[config.mk]
export PLATFORM = ihp-sg13g2
export DESIGN_NAME = hazard_sequencer
export DESIGN_NICKNAME = d
export VERILOG_FILES = /design/src/rtl/core_pkg.sv /design/src/rtl/hazard_sequencer_fwd_select.sv /design/src/rtl/hazard_sequencer.sv
export SDC_FILE = /design/constraint.sdc
export NUM_CORES = 1
export LEC_CHECK = 0
export CAP_MARGIN = 40
export CORE_AREA = 18 18 102 105
export CTS_CLUSTER_DIAMETER = 200
export CTS_CLUSTER_SIZE = 4
export DETAILED_ROUTE_END_ITERATION = 8
export DIE_AREA = 0 0 120 123
export DONT_BUFFER_PORTS = 1
export HOLD_SLACK_MARGIN = 0.03
export SLEW_MARGIN = 5
export SYNTH_ARGS = -nofsm -noshare
export SYNTH_HDL_FRONTEND = slang
export SYNTH_SLANG_ARGS = --single-unit
[constraint.sdc]
create_clock -name clk -period 1.7 [get_ports clk]
set_input_delay 0.085 -clock clk [delete_from_list [all_inputs] [get_ports clk]]
set_output_delay 0.085 -clock clk [all_outputs]
set_load 0.005 [all_outputs]
[src/rtl/core_pkg.sv]
// core_pkg: shared pipeline-control state encoding and forwarding select codes
package core_pkg;
  typedef enum logic [1:0] {
    INIT     = 2'd0,
    RUN      = 2'd1,
    MEM_WAIT = 2'd2,
    ERROR    = 2'd3
  } state_e;
  localparam logic [1:0] FWD_RF = 2'b00;
  localparam logic [1:0] FWD_W  = 2'b01;
  localparam logic [1:0] FWD_M  = 2'b10;
endpackage

[src/rtl/hazard_sequencer_fwd_select.sv]
// fwd_select: combinational ALU operand forward selector (M over W, x0 never forwards)
module fwd_select
  import core_pkg::*;
(
  input  logic [4:0] rs,
  input  logic [4:0] rd_m,
  input  logic [4:0] rd_w,
  input  logic       we_m,
  input  logic       we_w,
  output logic [1:0] fwd
);
  // the younger producer in memory wins over writeback
  always_comb
    fwd = (we_m && rd_m != 5'd0 && rd_m == rs) ? FWD_M :
          (we_w && rd_w != 5'd0 && rd_w == rs) ? FWD_W : FWD_RF;
endmodule

[src/rtl/hazard_sequencer.sv]
// hazard_sequencer: stall/flush/forward control for the 5-stage core; HZD_PERF_CNT_EN adds perf counters
module hazard_sequencer
  import core_pkg::*;
#(
  parameter int STARTUP_CYCLES = 4,
  parameter int MEM_TIMEOUT    = 255,
  parameter int CNT_W          = 32
) (
  input  logic             clk,
  input  logic             rst,
  input  logic [4:0]       Rs1D,
  input  logic [4:0]       Rs2D,
  input  logic [4:0]       Rs1E,
  input  logic [4:0]       Rs2E,
  input  logic [4:0]       RdE,
  input  logic [4:0]       RdM,
  input  logic [4:0]       RdW,
  input  logic             ResultSrcE0,
  input  logic             RegWriteM,
  input  logic             RegWriteW,
  input  logic             pcsrc,
  input  logic             mem_busy,
  output logic             StallF,
  output logic             StallD,
  output logic             StallE,
  output logic             StallM,
  output logic             FlushD,
  output logic             FlushE,
  output logic [1:0]       ForwardAE,
  output logic [1:0]       ForwardBE,
  output logic             mem_err,
  output logic [CNT_W-1:0] stall_cnt,
  output logic [CNT_W-1:0] lu_cnt,
  output logic [CNT_W-1:0] flush_cnt
);
  localparam int SW = $clog2(STARTUP_CYCLES + 2);
  localparam int TW = $clog2(MEM_TIMEOUT + 2);
  state_e        state_q, state_d;
  logic [SW-1:0] init_cnt_q, init_cnt_d;
  logic [TW-1:0] tmo_q, tmo_d;
  logic          lu, stall_f, stall_d, stall_e, stall_m, flush_d, flush_e, br_flush;
  logic [1:0]    fwd_a, fwd_b;
  logic          fwd_en;

  fwd_select u_fwd_a (.rs(Rs1E), .rd_m(RdM), .rd_w(RdW), .we_m(RegWriteM), .we_w(RegWriteW), .fwd(fwd_a));
  fwd_select u_fwd_b (.rs(Rs2E), .rd_m(RdM), .rd_w(RdW), .we_m(RegWriteM), .we_w(RegWriteW), .fwd(fwd_b));

  assign lu     = ResultSrcE0 && RdE != 5'd0 && (RdE == Rs1D || RdE == Rs2D);
  assign fwd_en = rst && state_q != INIT;

  // state, startup counter and memory timeout counter
  always_ff @(posedge clk or negedge rst)
    if (!rst) begin
      state_q    <= INIT;
      init_cnt_q <= '0;
      tmo_q      <= '0;
    end else begin
      state_q    <= state_d;
      init_cnt_q <= init_cnt_d;
      tmo_q      <= tmo_d;
    end

  // next state and raw pipeline controls; memory stall outranks load-use, which outranks branch flush
  always_comb begin
    state_d    = state_q;
    init_cnt_d = init_cnt_q;
    tmo_d      = tmo_q;
    stall_f    = 1'b0;
    stall_d    = 1'b0;
    stall_e    = 1'b0;
    stall_m    = 1'b0;
    flush_d    = 1'b0;
    flush_e    = 1'b0;
    br_flush   = 1'b0;
    case (state_q)
      INIT: begin
        stall_f    = 1'b1;
        flush_d    = 1'b1;
        flush_e    = 1'b1;
        init_cnt_d = init_cnt_q + SW'(1);
        state_d    = (32'(init_cnt_q) + 32'd1 >= 32'(STARTUP_CYCLES)) ? RUN : INIT;
      end
      RUN, MEM_WAIT: begin
        if (mem_busy) begin
          {stall_f, stall_d, stall_e, stall_m} = 4'b1111;
          tmo_d   = (state_q == RUN) ? TW'(1) : tmo_q + TW'(1);
          state_d = (state_q == MEM_WAIT && 32'(tmo_q) + 32'd1 >= 32'(MEM_TIMEOUT)) ? ERROR : MEM_WAIT;
        end else begin
          state_d  = RUN;
          stall_f  = lu;
          stall_d  = lu;
          flush_e  = lu;
          br_flush = pcsrc && !lu;
          flush_d  = br_flush;
        end
      end
      default: {stall_f, stall_d, stall_e, stall_m} = 4'b1111;
    endcase
  end

  assign {StallF, StallD, StallE, StallM} = rst ? {stall_f, stall_d, stall_e, stall_m} : 4'b0000;
  assign {FlushD, FlushE}                 = rst ? {flush_d, flush_e} : 2'b00;
  assign ForwardAE                        = fwd_en ? fwd_a : FWD_RF;
  assign ForwardBE                        = fwd_en ? fwd_b : FWD_RF;
  assign mem_err                          = state_q == ERROR;

`ifdef HZD_PERF_CNT_EN
  logic [CNT_W-1:0] stall_cnt_q, stall_cnt_d, lu_cnt_q, lu_cnt_d, flush_cnt_q, flush_cnt_d;

  // saturating event counts; a load-use bubble stalls F/D but not M
  always_comb begin
    stall_cnt_d = (stall_f && state_q != INIT && stall_cnt_q != '1) ? stall_cnt_q + CNT_W'(1) : stall_cnt_q;
    lu_cnt_d    = (stall_d && !stall_m && lu_cnt_q != '1) ? lu_cnt_q + CNT_W'(1) : lu_cnt_q;
    flush_cnt_d = (br_flush && flush_cnt_q != '1) ? flush_cnt_q + CNT_W'(1) : flush_cnt_q;
  end

  // performance counter registers
  always_ff @(posedge clk or negedge rst)
    if (!rst) begin
      stall_cnt_q <= '0;
      lu_cnt_q    <= '0;
      flush_cnt_q <= '0;
    end else begin
      stall_cnt_q <= stall_cnt_d;
      lu_cnt_q    <= lu_cnt_d;
      flush_cnt_q <= flush_cnt_d;
    end

  assign stall_cnt = stall_cnt_q;
  assign lu_cnt    = lu_cnt_q;
  assign flush_cnt = flush_cnt_q;
`else
  assign stall_cnt = '0;
  assign lu_cnt    = '0;
  assign flush_cnt = '0;
`endif
endmodule

==> metrics.log, run 1 <==
[metrics] pin count of the biggest net entering global routing: 16
[metrics] aggregate routed wire length: 7.308 mm
[metrics] share of cells above drive strength 1: 2.500%
[metrics] post-synthesis instance area: 3077 µm²
[metrics] initial antenna violation count: 0
[metrics] result of the run: completed
[metrics] Clock transition at path regs: 50 ps
[metrics] Die X-Extent: approximately 120 µm
[metrics] number of rows in the core area: 22
[metrics] residual DRC count: 0
[metrics] IO Port Bufs: 0
[metrics] Max Fanout on Critical Path: 5
[metrics] relative max-transition margin: 90.11%
[metrics] number of nets in the finished design: 324
[metrics] setup repair after global routing missed its margin: no
[metrics] Routed WL per cell: 26.10 µm
[metrics] final number of hold-violating endpoints: 0
[metrics] Final Slew Violations: 0
[metrics] via density per instance: 4.804
[metrics] Hold Path Origin: mem_busy
[metrics] portion of the clock cycle consumed by the worst path in the final layout: 81.07%
[metrics] origin of the critical flop-to-flop path: state_q[0]
[metrics] Setup Crit Path Kind: flop to primary output
[metrics] count of pins on the block boundary: about 150
[metrics] number of cells on the worst hold path: 2
[metrics] die area: 14,760 µm²
[metrics] commonest cells in the synthesized netlist: buf_1 (101), xor2_1 (26), o21ai_1 (19)
[metrics] post-CTS resize count: 0
[metrics] type of the most critical hold path: input pin to flop
[metrics] largest vdd supply drop: 2528 µV
[metrics] post-synth top area cell: buf_1
[metrics] most area-consuming cells after synthesis: buf_1 (24%), dfrbpq_1 (22%), xor2_1 (12%)
[metrics] die span in y: 123 µm
[metrics] total routing usage reported by global routing: 6.306%
[metrics] DP Wirelength: 6.270 mm
[metrics] placeable core area: between 6000 and 7000 µm²
[metrics] synthesized instance count: 276
[metrics] Metal2 Use GR: between 15 and 20%
[metrics] Storage cell area: 685.8 µm²
[metrics] core occupancy in the finished layout: 45.11%
[metrics] CTS tree: built
[metrics] post-synthesis sequential element count: 14
[metrics] FF-to-FF path depth: 6
[metrics] most used routing layer in global routing: Metal2
[metrics] arrival time of the worst setup path: 1290 ps
[metrics] CP Data Required Time: ~1600 ps
[metrics] WHS Endpoint: tmo_q[0]
[metrics] number of clock sinks seen by CTS: 14
[metrics] well-tap cell count: 0
[metrics] kind of launch point of the worst setup path: flop
[metrics] final count of negative-setup-slack endpoints: 0
[metrics] capture point of the worst reg-to-reg path: tmo_q[6]
[metrics] Metal4 global-route usage: 0%
[metrics] pins over their fanout limit: 0
[metrics] Main synth FF type: dfrbpq_1
[metrics] clock latency reported for the late side of the worst-skew pair: roughly 180 ps
[metrics] overflow left after global routing: 0
[metrics] highest achievable clock rate: slightly above 700 MHz
[metrics] worst reg-to-reg setup slack: 590 ps
[metrics] drt first pass iters: 4
[metrics] Seq/Total Area, Yosys: 22.29%
[metrics] setup_tns: 0 ps
[metrics] reported max-cap violation count: 0
[metrics] number of diodes: 0
[metrics] DRT iter0 DRCs: 73
[metrics] area used by multi-input combinational logic: 1571 µm²
[metrics] Pwr Density: 366.7 nW/µm²
[metrics] number of routed nets with antenna violations: 0
[metrics] CTS root buf: buf_4
[metrics] Filler Cell Count: 456
[metrics] Max clock buf depth: 2
[metrics] clock period minus worst slack: ~1400 ps
[metrics] Routability Congestion: 0.5937
[metrics] number of clock buffers inserted by TritonCTS: 3
[metrics] CP endpoint kind: primary output
[metrics] Metal3 capacity usage during global routing: roughly a tenth
[metrics] area fraction of the dominant cell type after synthesis: between 20% and 30%
[metrics] initial core utilization: between 40% and 50%
[metrics] cell with the most instances after synthesis: buf_1
[metrics] Synth-to-Final Area Change: 1.828%
[metrics] syn_area_per_cell: 11.15 µm²
[metrics] number of warning messages in the yosys log: 1
[metrics] worst clock skew on the final layout: 1.101 ps
[metrics] wire length of the first global-routing pass: around 10 mm
[metrics] count of different cell masters after synthesis: 28
[metrics] leak pwr: 0.2380 µW
[metrics] Worst Tran Pin Value: about 250 ps
[metrics] routed vias: 1,345
[metrics] vias in the first global route: between 1,000 and 1,500
[metrics] H-tree lvl count: 1
==> layout by cell type (no fill, tap or decap), drive strengths merged, types with 2 or more instances in the layout <==
master  Yosys  final
tielo       1     96
xor2       26     26
o21ai      19     19
nor2       16     16
dfrbpq     14     14
nand2      13     13
inv        11     11
buf       103     11
nor3       10     10
a21oi       9      9
xnor2       8      8
a22oi       7      7
nor4        6      6
nand3       5      5
nand2b      5      5
or4         4      4
nand4       4      4
or2         4      4
and3        3      3
a21o        3      3
and2        2      2
==> report_power, final <==
group / switching [µW] / internal [µW]
clock: 75.6 / 65.4
sequential: 65.8 / 566
combinational: 237 / 139
==> layer usage <==
metal	routed length (µm)	vias up	part of all wire [%]
Metal4	66	0	0.90
Metal3	3123	16	43
Metal5	0	-	0
Metal2	4118	589	56
Metal1	-	740	-
==> cells by family (layout without fill, tap and decap cells) <==
group	Yosys count	in the layout	share of synthesized area [%]
flip-flops	14	14	22.29
AO/OA/AOI/OAI	39	39	12.43
AND/OR/NAND/NOR	74	74	22.58
XOR/XNOR	34	34	16.04
buffers and inverters	114	23	26.42
other	1	96	0.2359
==> worst max-delay path, cell delays in order, from the launching register on <==
cell	delay [ps]
dfrbpq_1	230
buf_1	140
inv_1	100
nand2_2	70
nand4_1	150
or4_1	230
nor4_1	190
==> stage by stage <==
step	hold slack (ps)	setup slack (ps)	instance area (µm²)	std cells	total power, µW
6_report	30.81	321.9	3133	280	1149
5_1_grt	51.07	148.5	3133	280	1228
4_1_cts	30.80	309.2	3119	278	1142
3_5_place_dp	190.1	525.6	3059	274	994.6
3_3_place_gp	194.0	565.6	3059	274	993.5
2_1_floorplan	182.0	751.1	3767	371	955.0
==> sequential cells by signal, indices dropped and copies added, names as in the netlist <==
name	flops
init_cnt_q	3
tmo_q	9
state_q	2
==> timing repair <==
| item | CTS | global route |
|---|---|---|
| hold buffers | 1 | 0 |
| endpoints found under the hold margin | 14 | 0 |
| setup buffers | 0 | 0 |
==> layout make-up <==
type	count	area share (%)
multi-input cells	147	50.14
tie cells	96	22.24
flip-flops and latches	14	21.89
repair buffers	9	2.374
inverters	11	1.969
clock buffers	3	1.390
==> how the worst max path moves through the flow <==
stage / from / end / slack, ps
final: state_q[1] / ForwardBE[0] / 320
after global routing: state_q[1] / ForwardAE[0] / 150
after CTS: state_q[1] / ForwardAE[0] / 310
after detailed placement: state_q[1] / ForwardAE[0] / 530
after global placement: state_q[1] / ForwardAE[0] / 570
after floorplan: tmo_q[2] / tmo_q[6] / 750
Note: power is estimated with default switching activity, not from simulation.
==> run 2: changes to the inputs <==
- clock period: 1.7 -> 1.1 ns (I/O delays scaled with it)
==> metrics.log, run 2 (synthesis results as in run 1) <==
[metrics] final count of negative-setup-slack endpoints: 0
[metrics] result of the run: completed
[metrics] relative max-transition margin: 89.85%
[metrics] sum of routed wire segments on Metal2: 3.970 mm
[metrics] Max Fanout on Critical Path: 4
[metrics] pins over their fanout limit: 0
[metrics] commonest non-fill, non-tap cells in the layout: tielo (96), xor2_1 (26), o21ai_1 (19), buf_1 (17), nor2_1 (16)
[metrics] clock latency reported for the late side of the worst-skew pair: 180 ps
[metrics] worst clock skew on the final layout: about 7.3 ps
[metrics] routed vias: ~1,400
[metrics] total instance count after detailed placement: 282
[metrics] type of the most critical hold path: input pin to flop
[metrics] via density per instance: 4.890
[metrics] die area: approximately 15,000 µm²
[metrics] DP Wirelength: roughly 6.3 mm
[metrics] Synth-to-Final Area Change: 5.955%
[metrics] Metal4 layer wire length in the routed design: just under 90 µm
[metrics] kind of launch point of the worst setup path: flop
[metrics] vias in the first global route: 1,470
[metrics] Routed WL per cell: roughly 25 µm
[metrics] highest cell delay on the worst timing path: 210 ps
[metrics] Final Slew Violations: 0
[metrics] placeable core area: approximately 6900 µm²
[metrics] series of cell instances along the critical path: inv_2 > nand2_2 > nand4_1 > buf_1 > or4_1 > nor4_2
[metrics] portion of the clock cycle consumed by the worst path in the final layout: 98.07%
[metrics] number of nets in the finished design: 336
[metrics] aggregate routed wire length: about 7.3 mm
[metrics] number of rows in the core area: 22
[metrics] initial core utilization: 44.31%
[metrics] CP endpoint kind: primary output
[metrics] initial antenna violation count: 0
[metrics] Pwr Density: 565.2 nW/µm²
[metrics] number of diodes: 0
[metrics] clock period minus worst slack: approximately 1100 ps
[metrics] count of pins on the block boundary: 149
[metrics] Metal3 wire length: around 3.3 mm
[metrics] number of buffers and inverters on the critical path: 2
[metrics] register bank with the most flops: tmo_q
[metrics] commonest non-fill, non-tap cell in the layout: tielo
[metrics] arrival time of the worst setup path: 1020 ps
[metrics] overall power after layout: 1843 µW
[metrics] Worst Tran Pin Value: ~250 ps
[metrics] Max clock buf depth: 2
[metrics] die span in y: 123 µm
[metrics] number of routed nets with antenna violations: 0
[metrics] CP Data Required Time: between 1000 and 1500 ps
[metrics] DRT iter0 DRCs: 95
[metrics] residual DRC count: 0
[metrics] CTS tree: built
[metrics] Clock transition at path regs: 50 ps
[metrics] largest vdd supply drop: 9952 µV
[metrics] setup repair after global routing missed its margin: yes
[metrics] Setup Crit Path Kind: flop to primary output
[metrics] CTS root buf: buf_4
[metrics] share of cells above drive strength 1: 4.795%
[metrics] leak pwr: 0.2389 µW
[metrics] final number of hold-violating endpoints: 0
[metrics] overflow left after global routing: 0
[metrics] Routability Congestion: about 0.60
[metrics] number of clock sinks seen by CTS: 14
[metrics] slowest stage cell, crit path: dfrbpq_2
[metrics] reported max-cap violation count: 0
[metrics] Die X-Extent: 120 µm
[metrics] pin count of the biggest net entering global routing: 15
[metrics] highest achievable clock rate: 927.0 MHz
[metrics] H-tree lvl count: 1
[metrics] wire length of the first global-routing pass: 10.63 mm
[metrics] final standard cell count with taps included and fillers excluded: 292
[metrics] number of clock buffers inserted by TritonCTS: 3
[metrics] well-tap cell count: 0
[metrics] IO Port Bufs: 0
[metrics] Filler Cell Count: 421
[metrics] family with the most delay on the worst path: simple AND/OR/NAND/NOR gates
[metrics] biggest regs: tmo_q (9), init_cnt_q (3), state_q (2)
[metrics] total routing usage reported by global routing: 6.368%
[metrics] drt first pass iters: 4
[metrics] number of flip-flops in the largest register: 9
==> run 2: changes by cell type in the layout (fill, tap and decap cells not counted) <==
cell           delta
dfrbpq_1          -2
nor4_2            +2
dfrbpq_2          +2
inv_1             -1
inv_2             +1
nor4_1            -2
buf_1             +9
dlygate4sd3_1     +1
buf_2             +2
==> run 2: layout make-up <==
| cell class | count | area, µm² | area share, % |
|---|---|---|---|
| repair buffers | 21 | 174.2 | 5.342 |
| flip-flops and latches | 14 | 689.5 | 21.15 |
| tie cells | 96 | 696.7 | 21.37 |
| multi-input cells | 147 | 1593 | 48.86 |
| inverters | 11 | 63.50 | 1.948 |
| clock buffers | 3 | 43.55 | 1.336 |
==> run 2: worst paths after layout <==
path                                from            end  slack [ps]  cells past startpoint
min in group asynchronous            rst       tmo_q[8]         580                      2
max reg2reg                     tmo_q[1]       tmo_q[6]         110                      5
max in group asynchronous            rst       tmo_q[2]         440                      2
max                           state_q[0]   ForwardBE[0]          20                      6
min reg2reg                init_cnt_q[2]  init_cnt_q[2]         300                      1
min                             mem_busy       tmo_q[7]          30                      2
==> run 2: repair_timing <==
| item | in CTS | in global routing |
|---|---|---|
| pin swaps | 1 | 3 |
| setup buffers | 0 | 3 |
| hold endpoints to repair | 17 | 0 |
| hold buffers | 2 | 0 |
| endpoints found under the setup margin | 3 | 3 |
| resized for setup | 3 | 4 |
==> run 2: power breakdown <==
part | switching (µW) | internal [µW]
Clock | 107 | 101
Sequential | 90.5 | 881
Combinational | 409 | 255
Total | 606 | 1240
==> run 2: metal layers <==
layer	GRT usage [%]	up-vias	share of wire, %
Metal1	-	761	-
Metal2	15.50	645	54
Metal3	10.45	22	45
Metal4	0	0	1.2
Metal5	0	-	0
==> run 2: stage by stage <==
stage | instance area (µm²) | setup slack [ps] | hold slack [ps] | TNS, ps | util (%)
finish | 3260 | 21.23 | 27.30 | 0 | 46.94
floorplan | 3767 | 151.1 | 152.0 | 0 | -
CTS | 3217 | 1.497 | 32.40 | 0 | 46.32
detailed placement | 3117 | 124.6 | 163.9 | 0 | 44.88
global route | 3260 | -50.00 | 38.14 | -50.00 | 46.94
global placement | 3117 | 127.1 | 164.9 | 0 | 44.88
==> run 2: worst register-to-register path, stage delays in order (launching register included) <==
cell	delay, ps
dfrbpq_1	260
nand4_1	140
or2_1	140
or2_1	110
a21o_1	120
a21o_1	110
==> run 3: changes to the inputs <==
- ABC_AREA: unset -> 1
- CAP_MARGIN: 40 -> unset
- CORE_AREA: 18 18 102 105 -> 18 18 99 102
- DIE_AREA: 0 0 120 123 -> 0 0 117 120
==> metrics.log, run 3 <==
[metrics] aggregate routed wire length: approximately 6.7 mm
[metrics] count of pins on the block boundary: 149
[metrics] via density per instance: 4.415
[metrics] syn_area_per_cell: approximately 11 µm²
[metrics] clock latency reported for the late side of the worst-skew pair: 170 ps
[metrics] portion of the clock cycle consumed by the worst path in the final layout: 94.14%
[metrics] biggest regs: tmo_q (9), init_cnt_q (3), state_q (2)
[metrics] Routed WL per cell: 24.29 µm
[metrics] highest achievable clock rate: ~970 MHz
[metrics] arrival time of the worst setup path: 1090 ps
[metrics] pre-CTS setup slack: 75.11 ps
[metrics] final standard cell count with taps included and fillers excluded: ~280
[metrics] IO Port Bufs: 0
[metrics] Die X-Extent: 117 µm
[metrics] Routability Congestion: between 0.5 and 0.6
[metrics] number of nets in the finished design: 319
[metrics] Worst Tran Pin Value: 222.1 ps
[metrics] die area: around 14,000 µm²
[metrics] initial antenna violation count: 0
[metrics] Final Slew Violations: 0
[metrics] commonest non-fill, non-tap cell in the layout: tielo
[metrics] Clock transition at path regs: 50 ps
[metrics] portion of netlist area occupied by mux cells: 0%
[metrics] final number of hold-violating endpoints: 0
[metrics] post-synthesis compound-gate area fraction: 5.492%
[metrics] number of diodes: 0
[metrics] kind of launch point of the worst setup path: flop
[metrics] result of the run: completed
[metrics] cell with the most instances after synthesis: buf_1
[metrics] register bank with the most flops: tmo_q
[metrics] total routing usage reported by global routing: under 10%
[metrics] relative max-transition margin: 91.14%
[metrics] number of clock buffers inserted by TritonCTS: 3
[metrics] die span in y: 120 µm
[metrics] Seq/Total Area, Yosys: 23.86%
[metrics] placeable core area: 6401 µm²
[metrics] cell area reported after detailed placement: 2874 µm²
[metrics] count of different cell masters after synthesis: 25
[metrics] Setup Crit Path Kind: flop to flop
[metrics] total instance count after detailed placement: 262
[metrics] leak pwr: roughly 0.22 µW
[metrics] post-route cell area: slightly above 3000 µm²
[metrics] pins over their fanout limit: 0
[metrics] CTS tree: built
[metrics] synthesized instance count: 262
[metrics] DRT iter0 DRCs: 47
[metrics] Max clock buf depth: 2
[metrics] setup slack of the critical path after layout: 64.41 ps
[metrics] routed vias: 1,214
[metrics] final count of negative-setup-slack endpoints: 0
[metrics] clock period minus worst slack: a little over 1000 ps
[metrics] number of warning messages in the yosys log: 1
[metrics] initial core utilization: between 40% and 50%
[metrics] residual DRC count: 0
[metrics] type of the most critical hold path: input pin to flop
[metrics] Max Fanout on Critical Path: 3
[metrics] number of flip-flops in the largest register: 9
[metrics] Filler Cell Count: 398
[metrics] number of rows in the core area: 21
[metrics] core occupancy in the finished layout: 47.11%
[metrics] overflow left after global routing: 0
[metrics] number of routed nets with antenna violations: 0
[metrics] CP endpoint kind: flop
[metrics] area used by multi-input combinational logic: 1374 µm²
[metrics] commonest cells in the synthesized netlist: buf_1 (97), xor2_1 (19), nand2_1 (18)
[metrics] reported max-cap violation count: 0
[metrics] synthesized-area fraction occupied by xor and xnor cells: about 16%
[metrics] well-tap cell count: 0
[metrics] Synth-to-Final Area Change: 4.924%
[metrics] DP Wirelength: 5.877 mm
[metrics] post-synth top area cell: buf_1
[metrics] post-synthesis sequential element count: 14
[metrics] share of cells above drive strength 1: 10.18%
[metrics] wire length of the first global-routing pass: between 9 and 10 mm
[metrics] pin count of the biggest net entering global routing: 15
[metrics] dominant combinational cell family by area after synthesis: buffers and inverters
[metrics] largest vdd supply drop: around 3400 µV
[metrics] area fraction of the dominant cell type after synthesis: 24.49%
[metrics] Main synth FF type: dfrbpq_1
[metrics] vias in the first global route: 1,260
[metrics] commonest non-fill, non-tap cells in the layout: tielo (96), xor2_1 (19), nand2_1 (18), inv_1 (16)
[metrics] setup_tns: 0 ps
[metrics] CTS root buf: buf_4
[metrics] Pwr Density: roughly 340 nW/µm²
[metrics] H-tree lvl count: 1
[metrics] fraction of the mapped netlist area in simple logic gates: 25.88%
[metrics] worst clock skew on the final layout: roughly 2.3 ps
[metrics] CP Data Required Time: roughly 1200 ps
[metrics] number of clock sinks seen by CTS: 14
[metrics] drt first pass iters: 4
[metrics] post-synthesis instance area: between 2000 and 3000 µm²
[metrics] Storage cell area: about 690 µm²
[metrics] most area-consuming cells after synthesis: buf_1 (24%), dfrbpq_1 (24%), xor2_1 (9.6%)
-- run 3: final cells by class --
type,instances,area share [%]
Timing Repair Buffer,12,3.249
Clock buffer,3,1.444
Tie cell,96,23.10
Inverter,19,3.730
Sequential cell,14,22.92
Multi-Input combinational cell,131,45.55
-- run 3: report_power, final --
| part | internal (µW) | switching (µW) | total (µW) |
|---|---|---|---|
| logic | 55.6 | 95.3 | 151 |
| clock network | 101 | 98.7 | 200 |
| registers | 679 | 4.42 | 683 |
-- run 3: cell families (layout without fill, tap and decap cells) --
family / after synthesis / in the layout
flip-flops: 14 / 14
buffers and inverters: 116 / 34
other: 1 / 96
AO/OA/AOI/OAI: 17 / 17
XOR/XNOR: 32 / 32
AND/OR/NAND/NOR: 82 / 82
-- run 3: timing repair --
item	CTS	global route
pin swaps	0	5
gates cloned	0	0
setup buffers	0	7
hold buffers	1	0
endpoints found under the hold margin	14	0
resized for setup	1	5
setup endpoints to repair	1	9
-- run 3: critical path: stages, from the launching register on --
cell	delay, ps
dfrbpq_1	210
nand2_2	80
nor2_2	80
buf_2	90
xnor2_1	80
nor2b_1	120
nand2_2	70
nand2_2	40
nand2_2	40
nand2_2	30
nand2_2	40
nand2_2	30
-- run 3: path summary, 6_finish.rpt --
path                               startpoint            end  slack, ps  depth (start not counted)
worst max-delay path                 tmo_q[3]     state_q[0]         60                         11
worst min-delay path                 mem_busy       tmo_q[8]         80                          4
worst max register to register       tmo_q[3]     state_q[0]         60                         11
worst min register to register  init_cnt_q[2]  init_cnt_q[2]        290                          1
max in group asynchronous                 rst  init_cnt_q[1]        460                          2
min in group asynchronous                 rst       tmo_q[0]        570                          2
-- run 3: per-stage QoR --
step                hold WS, ps  power [µW]
finish                    76.84        1034
global placement          159.9       809.7
floorplan                 152.0       865.9
CTS                       71.03        1022
detailed placement        157.9       811.6
global route              83.90        1085
-- run 3: per-layer routing --
metal | vias up | wire length, µm | GRT usage (%)
Metal1 | 666 | - | -
Metal2 | 540 | 4047 | 15.91
Metal3 | 8 | 2601 | 8.979
Metal4 | 0 | 31 | 0
Metal5 | - | 0 | 0
